`config.mk`:
```
export PLATFORM = ihp-sg13g2
export DESIGN_NAME = poly_inverse_search
export DESIGN_NICKNAME = d
export VERILOG_FILES = /design/src/rtl/poly_inverse_search.sv
export SDC_FILE = /design/constraint.sdc
export NUM_CORES = 1
export LEC_CHECK = 0
export ABC_AREA = 1
export BUFFER_PORTS_ARGS = -buffer_cell sg13g2_buf_4
export CAP_MARGIN = 20
export CORE_UTILIZATION = 60
export DETAILED_ROUTE_END_ITERATION = 8
export GPL_ROUTABILITY_DRIVEN = 0
export PLACE_DENSITY = 0.88
export SLEW_MARGIN = 25
export SYNTH_ARGS = -nofsm -noshare
export SYNTH_HDL_FRONTEND = slang
export SYNTH_SLANG_ARGS = --single-unit
```
`constraint.sdc`:
```
create_clock -name clk -period 2.7 [get_ports clk]
set_clock_uncertainty 0.05 [all_clocks]
set_input_delay 0.27 -clock clk [delete_from_list [all_inputs] [get_ports clk]]
set_output_delay 0.27 -clock clk [all_outputs]
set_load 0.01 [all_outputs]
```
`src/rtl/poly_inverse_search.sv`:
```
// Purpose : finds the smallest x in 0..2^XW-1 with c0+c1*x+c2*x^2+c3*x^3 == target (mod 2^YW).
// Latency : 4 cycles per candidate (3 Horner steps + 1 compare); done pulses one cycle after the decision.
// Backpr. : start is only sampled in IDLE; start while busy or done is ignored.
// Option  : define POLY_INV_COUNT_EN to scan the full range and report the number of solutions on count.
module poly_inverse_search #(
    parameter int XW = 2,
    parameter int YW = 5
) (
    input  logic          clk,
    input  logic          rst_n,
    input  logic          start,
    input  logic [YW-1:0] c0,
    input  logic [YW-1:0] c1,
    input  logic [YW-1:0] c2,
    input  logic [YW-1:0] c3,
    input  logic [YW-1:0] target,
    output logic          busy,
    output logic          done,
    output logic          found,
`ifdef POLY_INV_COUNT_EN
    output logic [XW:0]   count,
`endif
    output logic [XW-1:0] x_out
);

    typedef enum logic [1:0] {
        S_IDLE = 2'd0,
        S_EVAL = 2'd1,
        S_CMP  = 2'd2,
        S_DONE = 2'd3
    } state_t;

    state_t        state_q, state_d;
    logic [XW-1:0] x_q, x_d;
    logic [YW-1:0] acc_q, acc_d;
    logic [1:0]    step_q, step_d;
    logic [YW-1:0] c0_q, c0_d, c1_q, c1_d, c2_q, c2_d, c3_q, c3_d;
    logic [YW-1:0] tgt_q, tgt_d;
    logic          found_q, found_d;
    logic [XW-1:0] x_out_q, x_out_d;
`ifdef POLY_INV_COUNT_EN
    logic [XW:0]   count_q, count_d;
`endif

    // Shared multiplier and Horner coefficient select; product truncated before the add.
    logic [YW-1:0]   x_ext;
    logic [2*YW-1:0] prod_full;
    logic [YW-1:0]   coef_sel;
    logic            match;
    logic            x_last;

    always_comb begin
        x_ext     = YW'(x_q);
        prod_full = acc_q * x_ext;
        case (step_q)
            2'd0:    coef_sel = c2_q;
            2'd1:    coef_sel = c1_q;
            default: coef_sel = c0_q;
        endcase
        match  = (acc_q == tgt_q);
        x_last = (x_q == {XW{1'b1}});
    end

    // Next-state logic: load on start, iterate Horner steps, decide at compare.
    always_comb begin
        state_d = state_q;
        x_d     = x_q;
        acc_d   = acc_q;
        step_d  = step_q;
        c0_d    = c0_q;
        c1_d    = c1_q;
        c2_d    = c2_q;
        c3_d    = c3_q;
        tgt_d   = tgt_q;
        found_d = found_q;
        x_out_d = x_out_q;
`ifdef POLY_INV_COUNT_EN
        count_d = count_q;
`endif
        case (state_q)
            S_IDLE: begin
                if (start) begin
                    c0_d    = c0;
                    c1_d    = c1;
                    c2_d    = c2;
                    c3_d    = c3;
                    tgt_d   = target;
                    x_d     = '0;
                    acc_d   = c3;
                    step_d  = 2'd0;
`ifdef POLY_INV_COUNT_EN
                    count_d = '0;
`endif
                    state_d = S_EVAL;
                end
            end
            S_EVAL: begin
                acc_d = prod_full[YW-1:0] + coef_sel;
                if (step_q == 2'd2) begin
                    state_d = S_CMP;
                end else begin
                    step_d = step_q + 2'd1;
                end
            end
            S_CMP: begin
`ifdef POLY_INV_COUNT_EN
                // Full scan: the first match of the run (count still zero) owns x_out.
                if (match) begin
                    count_d = count_q + (XW+1)'(1);
                    if (count_q == '0) begin
                        found_d = 1'b1;
                        x_out_d = x_q;
                    end
                end
                if (x_last) begin
                    if (!match && count_q == '0) begin
                        found_d = 1'b0;
                        x_out_d = '0;
                    end
                    state_d = S_DONE;
                end else begin
                    x_d     = x_q + XW'(1);
                    acc_d   = c3_q;
                    step_d  = 2'd0;
                    state_d = S_EVAL;
                end
`else
                // Early exit on the first match; x stops at its maximum, never wraps.
                if (match) begin
                    found_d = 1'b1;
                    x_out_d = x_q;
                    state_d = S_DONE;
                end else if (x_last) begin
                    found_d = 1'b0;
                    x_out_d = '0;
                    state_d = S_DONE;
                end else begin
                    x_d     = x_q + XW'(1);
                    acc_d   = c3_q;
                    step_d  = 2'd0;
                    state_d = S_EVAL;
                end
`endif
            end
            default: begin
                state_d = S_IDLE;
            end
        endcase
    end

    // State and datapath registers; async reset aborts any search in flight.
    always_ff @(posedge clk or negedge rst_n) begin
        if (!rst_n) begin
            state_q <= S_IDLE;
            x_q     <= '0;
            acc_q   <= '0;
            step_q  <= '0;
            c0_q    <= '0;
            c1_q    <= '0;
            c2_q    <= '0;
            c3_q    <= '0;
            tgt_q   <= '0;
            found_q <= 1'b0;
            x_out_q <= '0;
`ifdef POLY_INV_COUNT_EN
            count_q <= '0;
`endif
        end else begin
            state_q <= state_d;
            x_q     <= x_d;
            acc_q   <= acc_d;
            step_q  <= step_d;
            c0_q    <= c0_d;
            c1_q    <= c1_d;
            c2_q    <= c2_d;
            c3_q    <= c3_d;
            tgt_q   <= tgt_d;
            found_q <= found_d;
            x_out_q <= x_out_d;
`ifdef POLY_INV_COUNT_EN
            count_q <= count_d;
`endif
        end
    end

    // Status outputs decoded from state.
    always_comb begin
        busy  = (state_q == S_EVAL) || (state_q == S_CMP);
        done  = (state_q == S_DONE);
        found = found_q;
        x_out = x_out_q;
`ifdef POLY_INV_COUNT_EN
        count = count_q;
`endif
    end

endmodule

```
**After elaboration in Yosys (flattened, before gate mapping)**

Index checks and enable logic that the tools add are counted.
Widths: inputs -> output; s select.

- Bits of input ports: 28
- Flip-flop bits (word level): 39

- Multiply operators: 1
- Eq/ne operators: 12
- Add/sub/neg operators: 3
- Reductions and logical operators: 12
- Muxes and demuxes: 22

Operators with widths:

| kind | number |
|---|---|
| $mux 2 | 12 |
| $mux 5 | 3 |
| $pmux 5 s3 | 1 |
| $pmux 2 s3 | 2 |
| $ne 2x2->1 const B | 5 |
| $pmux 5 s2 | 1 |
| $eq 2x2->1 const B | 4 |
| $reduce_and 4->1 | 2 |
| $reduce_and 2->1 | 3 |
| $add 5x5->5 | 1 |
| $eq 5x5->1 | 1 |
| $mul 5x2->5 | 1 |
| $reduce_and 5->1 | 1 |
| $add 2x1->2 const B | 2 |
| $eq 2x1->1 const B | 2 |
| $logic_not 2->1 | 2 |
| $pmux 2 s2 | 1 |
| $reduce_bool 2->1 | 2 |
| $reduce_bool 3->1 | 1 |
| $mux 1 | 2 |
| $logic_or 1x1->1 | 1 |

**Depth between registers and ports, before layout**

Gate-level depths: netlist of run 1.

- Word-level depth: 4
- Depth in mapped cells: 14
- Mapped depth without buffers: 13

**Worst setup path before layout of run 1**

No wires, ideal clock.

- Path kind: flip-flop to flip-flop
- Start point: reg step_q[1]
- End point: reg acc_q[4]
- Arrival: 1.048 ns
- Clock period less this slack: 1.221 ns
- Required time: 2.527 ns
- Setup slack: 1.479 ns
- Path buffers: 1
- Setup time: 0.123 ns
- Stages on the path, launching flop included: 12
- Cell sequence: dfrbpq_1 -> buf_16 -> nor2_2 -> nand2_2 -> nor2b_1 -> nand2_2 -> nand3_1 -> o21ai_1 -> nand2_2 -> nand3_1 -> nand3_1 -> a21oi_1

- Cells in the longest elaborated chain, start to end: 4
- Elaborated cells on any way between the ends: 5

RTL lines:

| item | line | source |
|---|---|---|
| from (decl) | 36 | `logic [1:0] step_q, step_d;` |
| from (signal assigned) | 172 | `step_q <= step_d;` |
| $eq 2x1->1 / $logic_not 2->1 (equally long branches) | 55 | `case (step_q)` |
| $pmux 5 s2 (*) | 55 |  |
| $add 5x5->5 (*) | 98 | `acc_d = prod_full[YW-1:0] + coef_sel;` |
| $pmux 5 s3 (*) | 80 | `case (state_q)` |
| to (signal assigned) | 156 | `acc_q <= '0;` |
| to (signal assigned) | 171 | `acc_q <= acc_d;` |
| to (decl) | 35 | `logic [YW-1:0] acc_q, acc_d;` |

Every way passes the cells marked *; elsewhere a longest branch is shown, timed or not.
A chain may end at the register's enable or synchronous reset.

**Worst setup path in the final report of run 1**

- Start point: reg state_q[1]
- End point: reg step_q[0]

- Cells in the longest elaborated chain, start to end: 3
- Elaborated cells on any way between the ends: 10

RTL lines:

| item | line | source |
|---|---|---|
| from (decl) | 33 | `state_t state_q, state_d;` |
| from (signal assigned) | 169 | `state_q <= state_d;` |
| $eq 2x1->1, or another cell as far along | 80 |  |
| $ne 2x2->1 (no line) / $reduce_bool 3->1 (equally long branches) | - |  |
| $reduce_and 5->1 (no line) | - |  |

Parallel ways exist; a longest one is shown, timed or not.

==> key figures, run 1 <==
Run status
  – Status: complete, no violations

Logic synthesis
  – Synth Instances: 224
  – Most frequent cell after synthesis: nand2_1
  – Ys Warns: 1
  – Synth unique cells: 26
  – Top cells by count, synth: nand2_1, dfrbpq_1, mux2_1
  – Area leader, netlist: dfrbpq_1
  – Primary FF master, synth: dfrbpq_1
  – Dominant cells by area after synthesis: dfrbpq_1, mux2_1, nand2_1
  – Yosys reg bits: 39
  – Cell Area, Synth: 3790 sq um
  – Top-area cell type share of the netlist area: 50.5%
  – Sequential fraction of the synthesis area: 50.5%
  – Avg Inst Size Synth: around 17 sq um
  – Post-Syn Nets: approximately 250

Detailed routing
  – Post-route DRC violation count: 0
  – Metal3 wire length: 2590 um
  – Via Count: 1570
  – Metal2 Routed Length: 3340 um
  – Routed vias/inst: approximately 5.8
  – Post-route antenna net violation count: 0
  – Routed WL: around 6000 um
  – Routed wire length per instance: about 22 um
  – Routed wl Metal4: 87 um
  – DRT iter0 DRCs: 58
  – Drt pass-1 iters: 4

Clock network
  – Clock sinks: 39
  – CTS Hold Buffers Added: 0
  – CTS clk-pin slew, worst paths: 0.04 ns
  – # H-tree levels: 3
  – CTS Buf Count: 9
  – Cts repair resizes: 0
  – Clock Latency Late Sink: 0.22 ns
  – Max Buffers Root-to-Sink: 2
  – Setup Buffers After CTS: 0
  – CTS tree: done
  – Root Buffer: buf_4

Floorplan
  – Initial Util: 63.6%
  – CORE AREA: 5950 sq um
  – Die area: around 13000 sq um
  – Die Wd: 114 um
  – I/O Pins: 33
  – Core Rows: 20
  – Die Y: 114 um
  – Tap cells: 0

STA
  – Max-fanout violation count: 0
  – Endpoints failing setup: 0
  – RSZ-0062 raised after global routing: no
  – Final Max Tran Viols: 0
  – Fmax: around 580 MHz
  – Fin Setup TNS: 0 ns
  – Fin Hold WS: 0.168 ns
  – Slew @ Worst Pin: approximately 0.33 ns
  – Setup slack after layout: 0.963 ns
  – Tcrit/Tclk final: around 64%
  – Minimum clock period: 1.74 ns
  – Worst slew margin: about 87%
  – Final Hold Violating Endpoints: 0

Worst setup path
  – Crit path DAT: 1.78 ns
  – Worst setup SP type: flop
  – Critical Path RT: between 2 and 3 ns
  – CP Class: reg2reg
  – Crit Path Max Fanout: 8
  – Crit end category: flop

Global routing
  – GRT Metal3 Usage: 11.3%
  – Total GRT Usage: 7.12%
  – Metal4 global-route usage: 0%
  – Initial antenna violation count: 0
  – First-pass GRT wire length: between 10000 and 15000 um
  – Grt ovf: 0
  – Largest net degree at the start of global routing: 9
  – Gr busiest metal: Metal2
  – Vias in the first global route: 1697
  – Metal2 GRT Util: 17.9%

Placement
  – Placed cell areas: 4240 sq um
  – Pre-CTS setup slack: 1.02 ns
  – Post-Place Cells: 263
  – Detailed placement HPWL: 4890 um
  – Port bufs: 32

Layout
  – Fillcell total: between 200 and 300
  – Post-layout util: 73.5%
  – Layout cell share with drive strength beyond 1: 19.8%
  – Area Overhead vs Synth: 15.6%
  – Final instance area: 4380 sq um
  – Diodes inserted: 0
  – Post-layout nets: 302
  – Post-Layout Cell Count: ~270

Power
  – Leakage: 125 nW
  – Pwr Total: 2.47 mW
  – Power density over the cells: 564 nW/um^2
  – VDD IR-drop max: 3.36 mV

Run
  – Max-cap viol count: 0

Worst hold path
  – Hold Path Class: in2reg
[power by group]
part | total [mW] | switching [mW] | internal, mW
Combinational | 0.932 | 0.480 | 0.452
Clock | 0.246 | 0.123 | 0.123
Sequential | 1.29 | 0.123 | 1.17
[flip-flops by register name, summed over array words and instances, names as in the netlist]
signal,flops
state_q,2
c3_q,5
c2_q,5
x_out,2
acc_q,5
found,1
c1_q,5
tgt_q,5
step_q,2
c0_q,5
x_q,2
[per-layer routing]
layer	part of all wire [%]	vias to the layer above
Metal4	1.4	0
Metal5	0	-
Metal2	55	677
Metal3	43	25
Metal1	-	868
[final timing paths]
check | start | end | slack (ns) | cells past startpoint
hold reg to reg | x_out[0]$_DFFE_PN0P_ | x_out[0]$_DFFE_PN0P_ | 0.25 | 2
hold / removal | c2[0] | c2_q[0]$_DFFE_PN0P_ | 0.17 | 3
setup / recovery | state_q[1]$_DFFE_PN0P_ | step_q[0]$_DFFE_PN0P_ | 0.96 | 11
min in group asynchronous | rst_n | c2_q[4]$_DFFE_PN0P_ | 0.20 | 1
setup reg to reg | state_q[1]$_DFFE_PN0P_ | step_q[0]$_DFFE_PN0P_ | 0.96 | 11
max in group asynchronous | rst_n | found$_DFFE_PN0P_ | 1.89 | 3
[final cells by class]
class	instances	area, sq um	share of cell area, %
flip-flops and latches	39	1910	43.7
multi-input cells	156	1630	37.2
inverters	23	140	3.19
repair buffers	45	561	12.8
clock inverters	1	5.44	0.124
clock buffers	9	131	2.99
[placed cells by master (no fill, tap or decap), drive strengths merged]
cell type / instances
mux2: 22
a21oi: 9
inv: 24
nor3: 2
nand3: 12
nand2: 52
nand3b: 2
a221oi: 4
o21ai: 13
nand2b: 3
buf: 54
xor2: 8
a22oi: 5
dfrbpq: 39
nand4: 1
nor2b: 5
nor2: 15
xnor2: 3
[cells by family after synthesis]
kind of cell	after synthesis	synth area share, %
AND/OR/NAND/NOR	92	20.0
flip-flops	39	50.5
AO/OA/AOI/OAI	31	8.24
buffers and inverters	29	6.52
multiplexers	22	10.5
XOR/XNOR	11	4.22
[worst max-delay path: stages (launching register included)]
cell      delay [ns]
dfrbpq_1        0.22
nor2b_1         0.17
buf_1           0.20
nand4_1         0.35
nand2_2         0.11
nor2b_1         0.06
nand2_2         0.05
buf_1           0.18
inv_2           0.07
nand2_2         0.05
nor2_1          0.04
a21oi_1         0.07
Note: power is estimated with default switching activity, not from simulation.
==> run 2, diff against run 1 <==
--- a/config.mk
+++ b/config.mk
@@ -8,10 +8,10 @@
 export ABC_AREA = 1
 export BUFFER_PORTS_ARGS = -buffer_cell sg13g2_buf_4
 export CAP_MARGIN = 20
-export CORE_UTILIZATION = 60
+export CORE_UTILIZATION = 57
 export DETAILED_ROUTE_END_ITERATION = 8
 export GPL_ROUTABILITY_DRIVEN = 0
-export PLACE_DENSITY = 0.88
+export PLACE_DENSITY = 0.84
 export SLEW_MARGIN = 25
 export SYNTH_ARGS = -nofsm -noshare
 export SYNTH_HDL_FRONTEND = slang
==> constraint.sdc (replaced) <==
create_clock -name clk -period 1.7 [get_ports clk]
set_clock_uncertainty 0.05 [all_clocks]
set_input_delay 0.17 -clock clk [delete_from_list [all_inputs] [get_ports clk]]
set_output_delay 0.17 -clock clk [all_outputs]
set_load 0.01 [all_outputs]
==> run 2 against run 1 <==
Compared with the run above: cell count increased by 1.1%; final area increased by 0.58%; count of clock-buffer cells in the layout unchanged; sequential share of layout area decreased by 0.25 points; via count increased by 3.6%; global-route usage decreased by 0.38 points; first-iteration DRC count increased by 59%; flip-flop and latch count unchanged; combinational power increased by 59%; highest routed layer unchanged; worst hold slack got worse by 0.11 ns; fmax increased by 18%.
==> key figures, run 2 (same netlist as run 1, synthesis figures left out) <==
Run status
  – Status: complete, no violations

Detailed routing
  – Via Count: about 1600
  – Routed vias/inst: approximately 5.9
  – Post-route antenna net violation count: 0
  – DRT iter0 DRCs: 92
  – Routed wire length per instance: about 22 um
  – Drt pass-1 iters: 4
  – Post-route DRC violation count: 0
  – Routed WL: 6040 um

Worst setup path
  – Reg-to-reg endpoint: acc_q[4]$_DFFE_PN0P_
  – Worst setup SP type: flop
  – Levels on crit path: 11
  – Crit Path Max Fanout: 8
  – Critical path capture point: acc_q[4]$_DFFE_PN0P_
  – Slowest stage delay, CP: 0.22 ns
  – Crit end category: flop
  – Slowest-stage cell, CP: o21ai_1
  – Buf+Inv Stages, Crit Path: 1
  – R2R cell count: 11
  – R2r startpoint: step_q[1]$_DFFE_PN0P_
  – Critical Path Start: step_q[1]$_DFFE_PN0P_
  – Most common cell on crit path: nand3_1
  – CP Class: reg2reg
  – Crit path max-delay family: simple AND/OR/NAND/NOR gates
  – Reg2Reg Setup Slack: ~0.23 ns
  – Crit path DAT: about 1.5 ns
  – Critical Path RT: 1.75 ns
  – Cells along the critical path: buf_2 > nor2_2 > nand2_2 > nand3_1 > nand2_1 > nand3_1 > o21ai_1 > nand2_2 > nand3_1 > nand3_1 > a21oi_1

STA
  – Slew @ Worst Pin: 0.308 ns
  – Tcrit/Tclk final: around 87%
  – Final Hold Violating Endpoints: 0
  – Final Max Tran Viols: 0
  – Worst slew margin: between 80 and 90%
  – Fmax: 679 MHz
  – Endpoints failing setup: 0
  – Max-fanout violation count: 0
  – Fin Hold WS: approximately 0.055 ns
  – RSZ-0062 raised after global routing: no
  – Fin Setup TNS: 0 ns
  – Minimum clock period: 1.47 ns

Clock network
  – CTS Buf Count: 9
  – CTS tree: done
  – Setup Buffers After CTS: 0
  – # H-tree levels: 3
  – Clock Latency Late Sink: 0.23 ns
  – CTS clk-pin slew, worst paths: 0.04 ns
  – Root Buffer: buf_4
  – Max Buffers Root-to-Sink: 2
  – Clock sinks: 39
  – CTS Hold Buffers Added: 0
  – Cts repair resizes: 0

Global routing
  – Grt ovf: 0
  – Vias in the first global route: 1683
  – First-pass GRT wire length: a little over 10000 um
  – Total GRT Usage: about 6.7%
  – Largest net degree at the start of global routing: 9
  – Initial antenna violation count: 0

Floorplan
  – I/O Pins: 33
  – Die Wd: 117 um
  – CORE AREA: approximately 6400 sq um
  – Tap cells: 0
  – Die area: 13600 sq um
  – Core Rows: 21
  – Initial Util: about 59%
  – Die Y: about 120 um

Power
  – VDD IR-drop max: 4.55 mV
  – Leakage: 153 nW
  – Power density over the cells: 893 nW/um^2

Layout
  – Reg area: 1910 sq um
  – Most frequent cells in the layout: nand2_1, buf_4, dfrbpq_1
  – Post-layout util: 68.4%
  – Most common cell after layout, fill and taps aside: nand2_1
  – Area Overhead vs Synth: 16.2%
  – Fillcell total: 318
  – Diodes inserted: 0
  – Layout cell share with drive strength beyond 1: 20.3%
  – Post-layout nets: a little over 300
  – Area occupied by multi-input gates: 1630 sq um

Placement
  – Port bufs: 32
  – Detailed placement HPWL: 4840 um

Run
  – Max-cap viol count: 0

Worst hold path
  – Hold Path Class: in2reg
==> run 2: changes by cell type in the layout (fill, tap and decap cells not counted) <==
cell | before | now
buf_2 | 1 | 3
buf_1 | 12 | 13
==> run 2: cell type report <==
type / count / area share [%]
multi-input cells: 156 / 37.0
clock inverters: 1 / 0.124
repair buffers: 48 / 13.3
flip-flops and latches: 39 / 43.4
inverters: 23 / 3.17
clock buffers: 9 / 2.97
==> run 2: worst min-delay path by stage <==
| stage | startpoint | endpoint | cells after the start |
|---|---|---|---|
| finish | target[0] | tgt_q[0]$_DFFE_PN0P_ | 3 |
| detailed placement | x_out[1]$_DFFE_PN0P_ | x_out[1]$_DFFE_PN0P_ | 2 |
| global placement | x_out[0]$_DFFE_PN0P_ | x_out[0]$_DFFE_PN0P_ | 2 |
| CTS | target[0] | tgt_q[0]$_DFFE_PN0P_ | 3 |
| global route | target[0] | tgt_q[0]$_DFFE_PN0P_ | 3 |
| floorplan | rst_n | acc_q[0]$_DFFE_PN0P_ | 0 |
==> run 2: metrics by stage <==
stage	power [mW]	instance area (sq um)	instances	setup slack, ns
after CTS	3.94	4400	276	0.244
after global routing	4.19	4400	276	0.0662
final	3.93	4400	276	0.227
after global placement	3.49	4270	266	0.325
after detailed placement	3.54	4270	266	0.264
after floorplan	3.22	3790	224	0.479
==> run 2: per-layer routing <==
layer	share of wire, %	GRT usage (%)	vias to the layer above	wire (um)
Metal1	-	-	879	-
Metal2	56	18.5	718	3370
Metal3	42	9.69	30	2530
Metal4	2.3	0	0	142
Metal5	0	0	-	0
==> run 2: report_power, final <==
| part | internal (mW) | switching, mW |
|---|---|---|
| sequential | 1.86 | 0.195 |
| combinational | 0.726 | 0.758 |
| clock | 0.195 | 0.199 |
==> run 2: worst register-to-register path: stages, from the launching register on <==
cell and delay (ns):
dfrbpq_1 0.19, buf_2 0.16, nor2_2 0.09, nand2_2 0.04, nand3_1 0.08, nand2_1 0.07
nand3_1 0.16, o21ai_1 0.22, nand2_2 0.09, nand3_1 0.05, nand3_1 0.08, a21oi_1 0.08
==> run 3, diff against run 2 <==
==> constraint.sdc (replaced) <==
create_clock -name clk -period 1.44 [get_ports clk]
set_clock_uncertainty 0.05 [all_clocks]
set_input_delay 0.144 -clock clk [delete_from_list [all_inputs] [get_ports clk]]
set_output_delay 0.144 -clock clk [all_outputs]
set_load 0.01 [all_outputs]
==> run 3 against run 2 <==
Compared with the run above: first-iteration DRC count decreased by 16%; flip-flop and latch count unchanged; cell count is 3.6% higher; critical path type unchanged; routed wire length increased by 2.0%; core utilization grew 1.4 points.
==> key figures, run 3 (same netlist as run 1, synthesis figures left out) <==
Detailed routing
  – Post-route DRC violation count: 0
  – Drt pass-1 iters: 4
  – Routed wire length per instance: 21.6 um
  – Routed wl Metal4: about 130 um
  – Metal2 Routed Length: 3530 um
  – Via Count: 1628
  – Routed WL: roughly 6000 um
  – Post-route antenna net violation count: 0
  – DRT iter0 DRCs: 77
  – Metal3 wire length: 2500 um
  – Routed vias/inst: 5.69

Clock network
  – Clock sinks: 39
  – # H-tree levels: 3
  – CTS Buf Count: 9
  – CTS clk-pin slew, worst paths: 0.04 ns
  – CTS Hold Buffers Added: 0
  – Max Buffers Root-to-Sink: 2
  – Root Buffer: buf_4
  – CTS tree: done
  – Clock Latency Late Sink: 0.22 ns

Global routing
  – Initial antenna violation count: 0
  – Largest net degree at the start of global routing: 9
  – First-pass GRT wire length: 10200 um
  – Vias in the first global route: 1676
  – Total GRT Usage: 6.74%
  – Grt ovf: 0

STA
  – Endpoints failing setup: 0
  – Minimum clock period: 1.36 ns
  – Setup slack after layout: 0.0779 ns
  – Worst slew margin: 91.3%
  – Slew @ Worst Pin: about 0.22 ns
  – Final Max Tran Viols: 0
  – Final Hold Violating Endpoints: 0
  – Max-fanout violation count: 0
  – RSZ-0062 raised after global routing: yes
  – Fmax: 734 MHz
  – Fin Hold WS: a little under 0.04 ns
  – Tcrit/Tclk final: 94.6%

Power
  – Leakage: 152 nW
  – Net Switching: 1.39 mW
  – Switching power share of the total: 29.4%
  – P_int: around 3.3 mW
  – Power density over the cells: 1050 nW/um^2
  – VDD IR-drop max: just under 8 mV
  – Share of total power in the clock network: 9.6%
  – Sequential group share of total power: about half
  – Combinational Power Share: between 30% and 40%

Floorplan
  – Die area: 13600 sq um
  – Core Rows: 21
  – Tap cells: 0
  – I/O Pins: 33
  – CORE AREA: 6440 sq um
  – Initial Util: 58.8%
  – Die Y: 117 um
  – Die Wd: 117 um

Layout
  – Most frequent cells in the layout: nand2_1, buf_4, dfrbpq_1
  – Most common cell after layout, fill and taps aside: nand2_1
  – Layout cell share with drive strength beyond 1: 22.4%
  – Post-layout nets: around 320
  – Fillcell total: 301
  – Reg area: 1920 sq um
  – Area occupied by multi-input gates: 1640 sq um
  – Final instance area: 4490 sq um
  – Area Overhead vs Synth: 18.6%
  – Diodes inserted: 0

Placement
  – Port bufs: 32
  – Placed cell areas: 4280 sq um
  – Detailed placement HPWL: 4930 um
  – Pre-CTS setup slack: 0.0133 ns

Worst setup path
  – Critical Path RT: roughly 1.5 ns
  – Cells along the critical path: buf_1 > nor2_2 > nand2_1 > nand3_1 > xnor2_1 > xnor2_1 > nand2_2 > nand2_1 > nand2_1 > nand3_1 > a21oi_1
  – Crit path DAT: 1.40 ns
  – CP Class: reg2reg
  – Reg2Reg Setup Slack: around 0.078 ns
  – Crit end category: flop
  – Slowest stage delay, CP: about 0.26 ns
  – Slowest-stage cell, CP: dfrbpq_2
  – Worst setup SP type: flop
  – Crit Path Max Fanout: 8
  – Most common cell on crit path: nand2_1

Worst hold path
  – Hold Path Class: in2reg

Run
  – Max-cap viol count: 0

Run status
  – Status: complete, no violations
==> run 3: cell types whose count changed in the layout (fill, tap and decap cells not counted) <==
cell      before  now
buf_1         13   21
dfrbpq_1      39   35
dfrbpq_2       0    4
buf_2          3    5
nor2_1        12   10
nor2_2         3    5
==> run 3: what timing repair did <==
item	in CTS	in global routing
setup endpoints to repair	1	2
pin swaps	0	9
setup buffers	0	8
resized for setup	1	5
==> run 3: power groups by stage <==
stage	sequential, mW	clock, mW	combinational [mW]
after global routing	2.51	0.514	2.04
after floorplan	2.37	0	1.43
final	2.46	0.456	1.82
after CTS	2.45	0.464	1.74
after detailed placement	2.46	0	1.73
after global placement	2.45	0	1.67
==> run 3: area by class of cell <==
cell class	count	area share, %
Clock buffer	9	2.91
Clock inverter	1	0.121
Inverter	23	3.11
Multi-Input combinational cell	156	36.4
Sequential cell	39	42.7
Timing Repair Buffer	58	14.7
==> run 3: per-stage QoR <==
stage	util, %	instances	power, mW	setup TNS [ns]
2_1_floorplan	-	224	3.80	0
3_3_place_gp	66.5	268	4.12	0
3_5_place_dp	66.5	268	4.20	0
4_1_cts	68.7	278	4.66	0
5_1_grt	69.8	286	5.06	-0.0644
6_report	69.8	286	4.73	0
==> run 3: worst max-delay path: cells and delay by family, from the launching register on <==
| kind | cells | cell delay, ns |
|---|---|---|
| flops | 1 | 0.26 |
| compound gates | 1 | 0.08 |
| simple gates | 7 | 0.41 |
| buf+inv | 1 | 0.12 |
| xor+xnor | 2 | 0.30 |
==> run 3: final timing paths <==
path                            cells past startpoint             startpoint                endpoint
worst min register to register                      2   x_out[0]$_DFFE_PN0P_    x_out[0]$_DFFE_PN0P_
worst max-delay path                               11  step_q[1]$_DFFE_PN0P_    acc_q[4]$_DFFE_PN0P_
max in group asynchronous                           3                  rst_n     c0_q[1]$_DFFE_PN0P_
min in group asynchronous                           1                  rst_n  state_q[1]$_DFFE_PN0P_
worst min-delay path                                3              target[0]    tgt_q[0]$_DFFE_PN0P_
worst max register to register                     11  step_q[1]$_DFFE_PN0P_    acc_q[4]$_DFFE_PN0P_
==> run 3: layer usage <==
layer / track usage [%] / share of wire, %
Metal3: 9.87 / 41
Metal2: 18.2 / 57
Metal5: 0 / 0
Metal4: 0 / 2.1
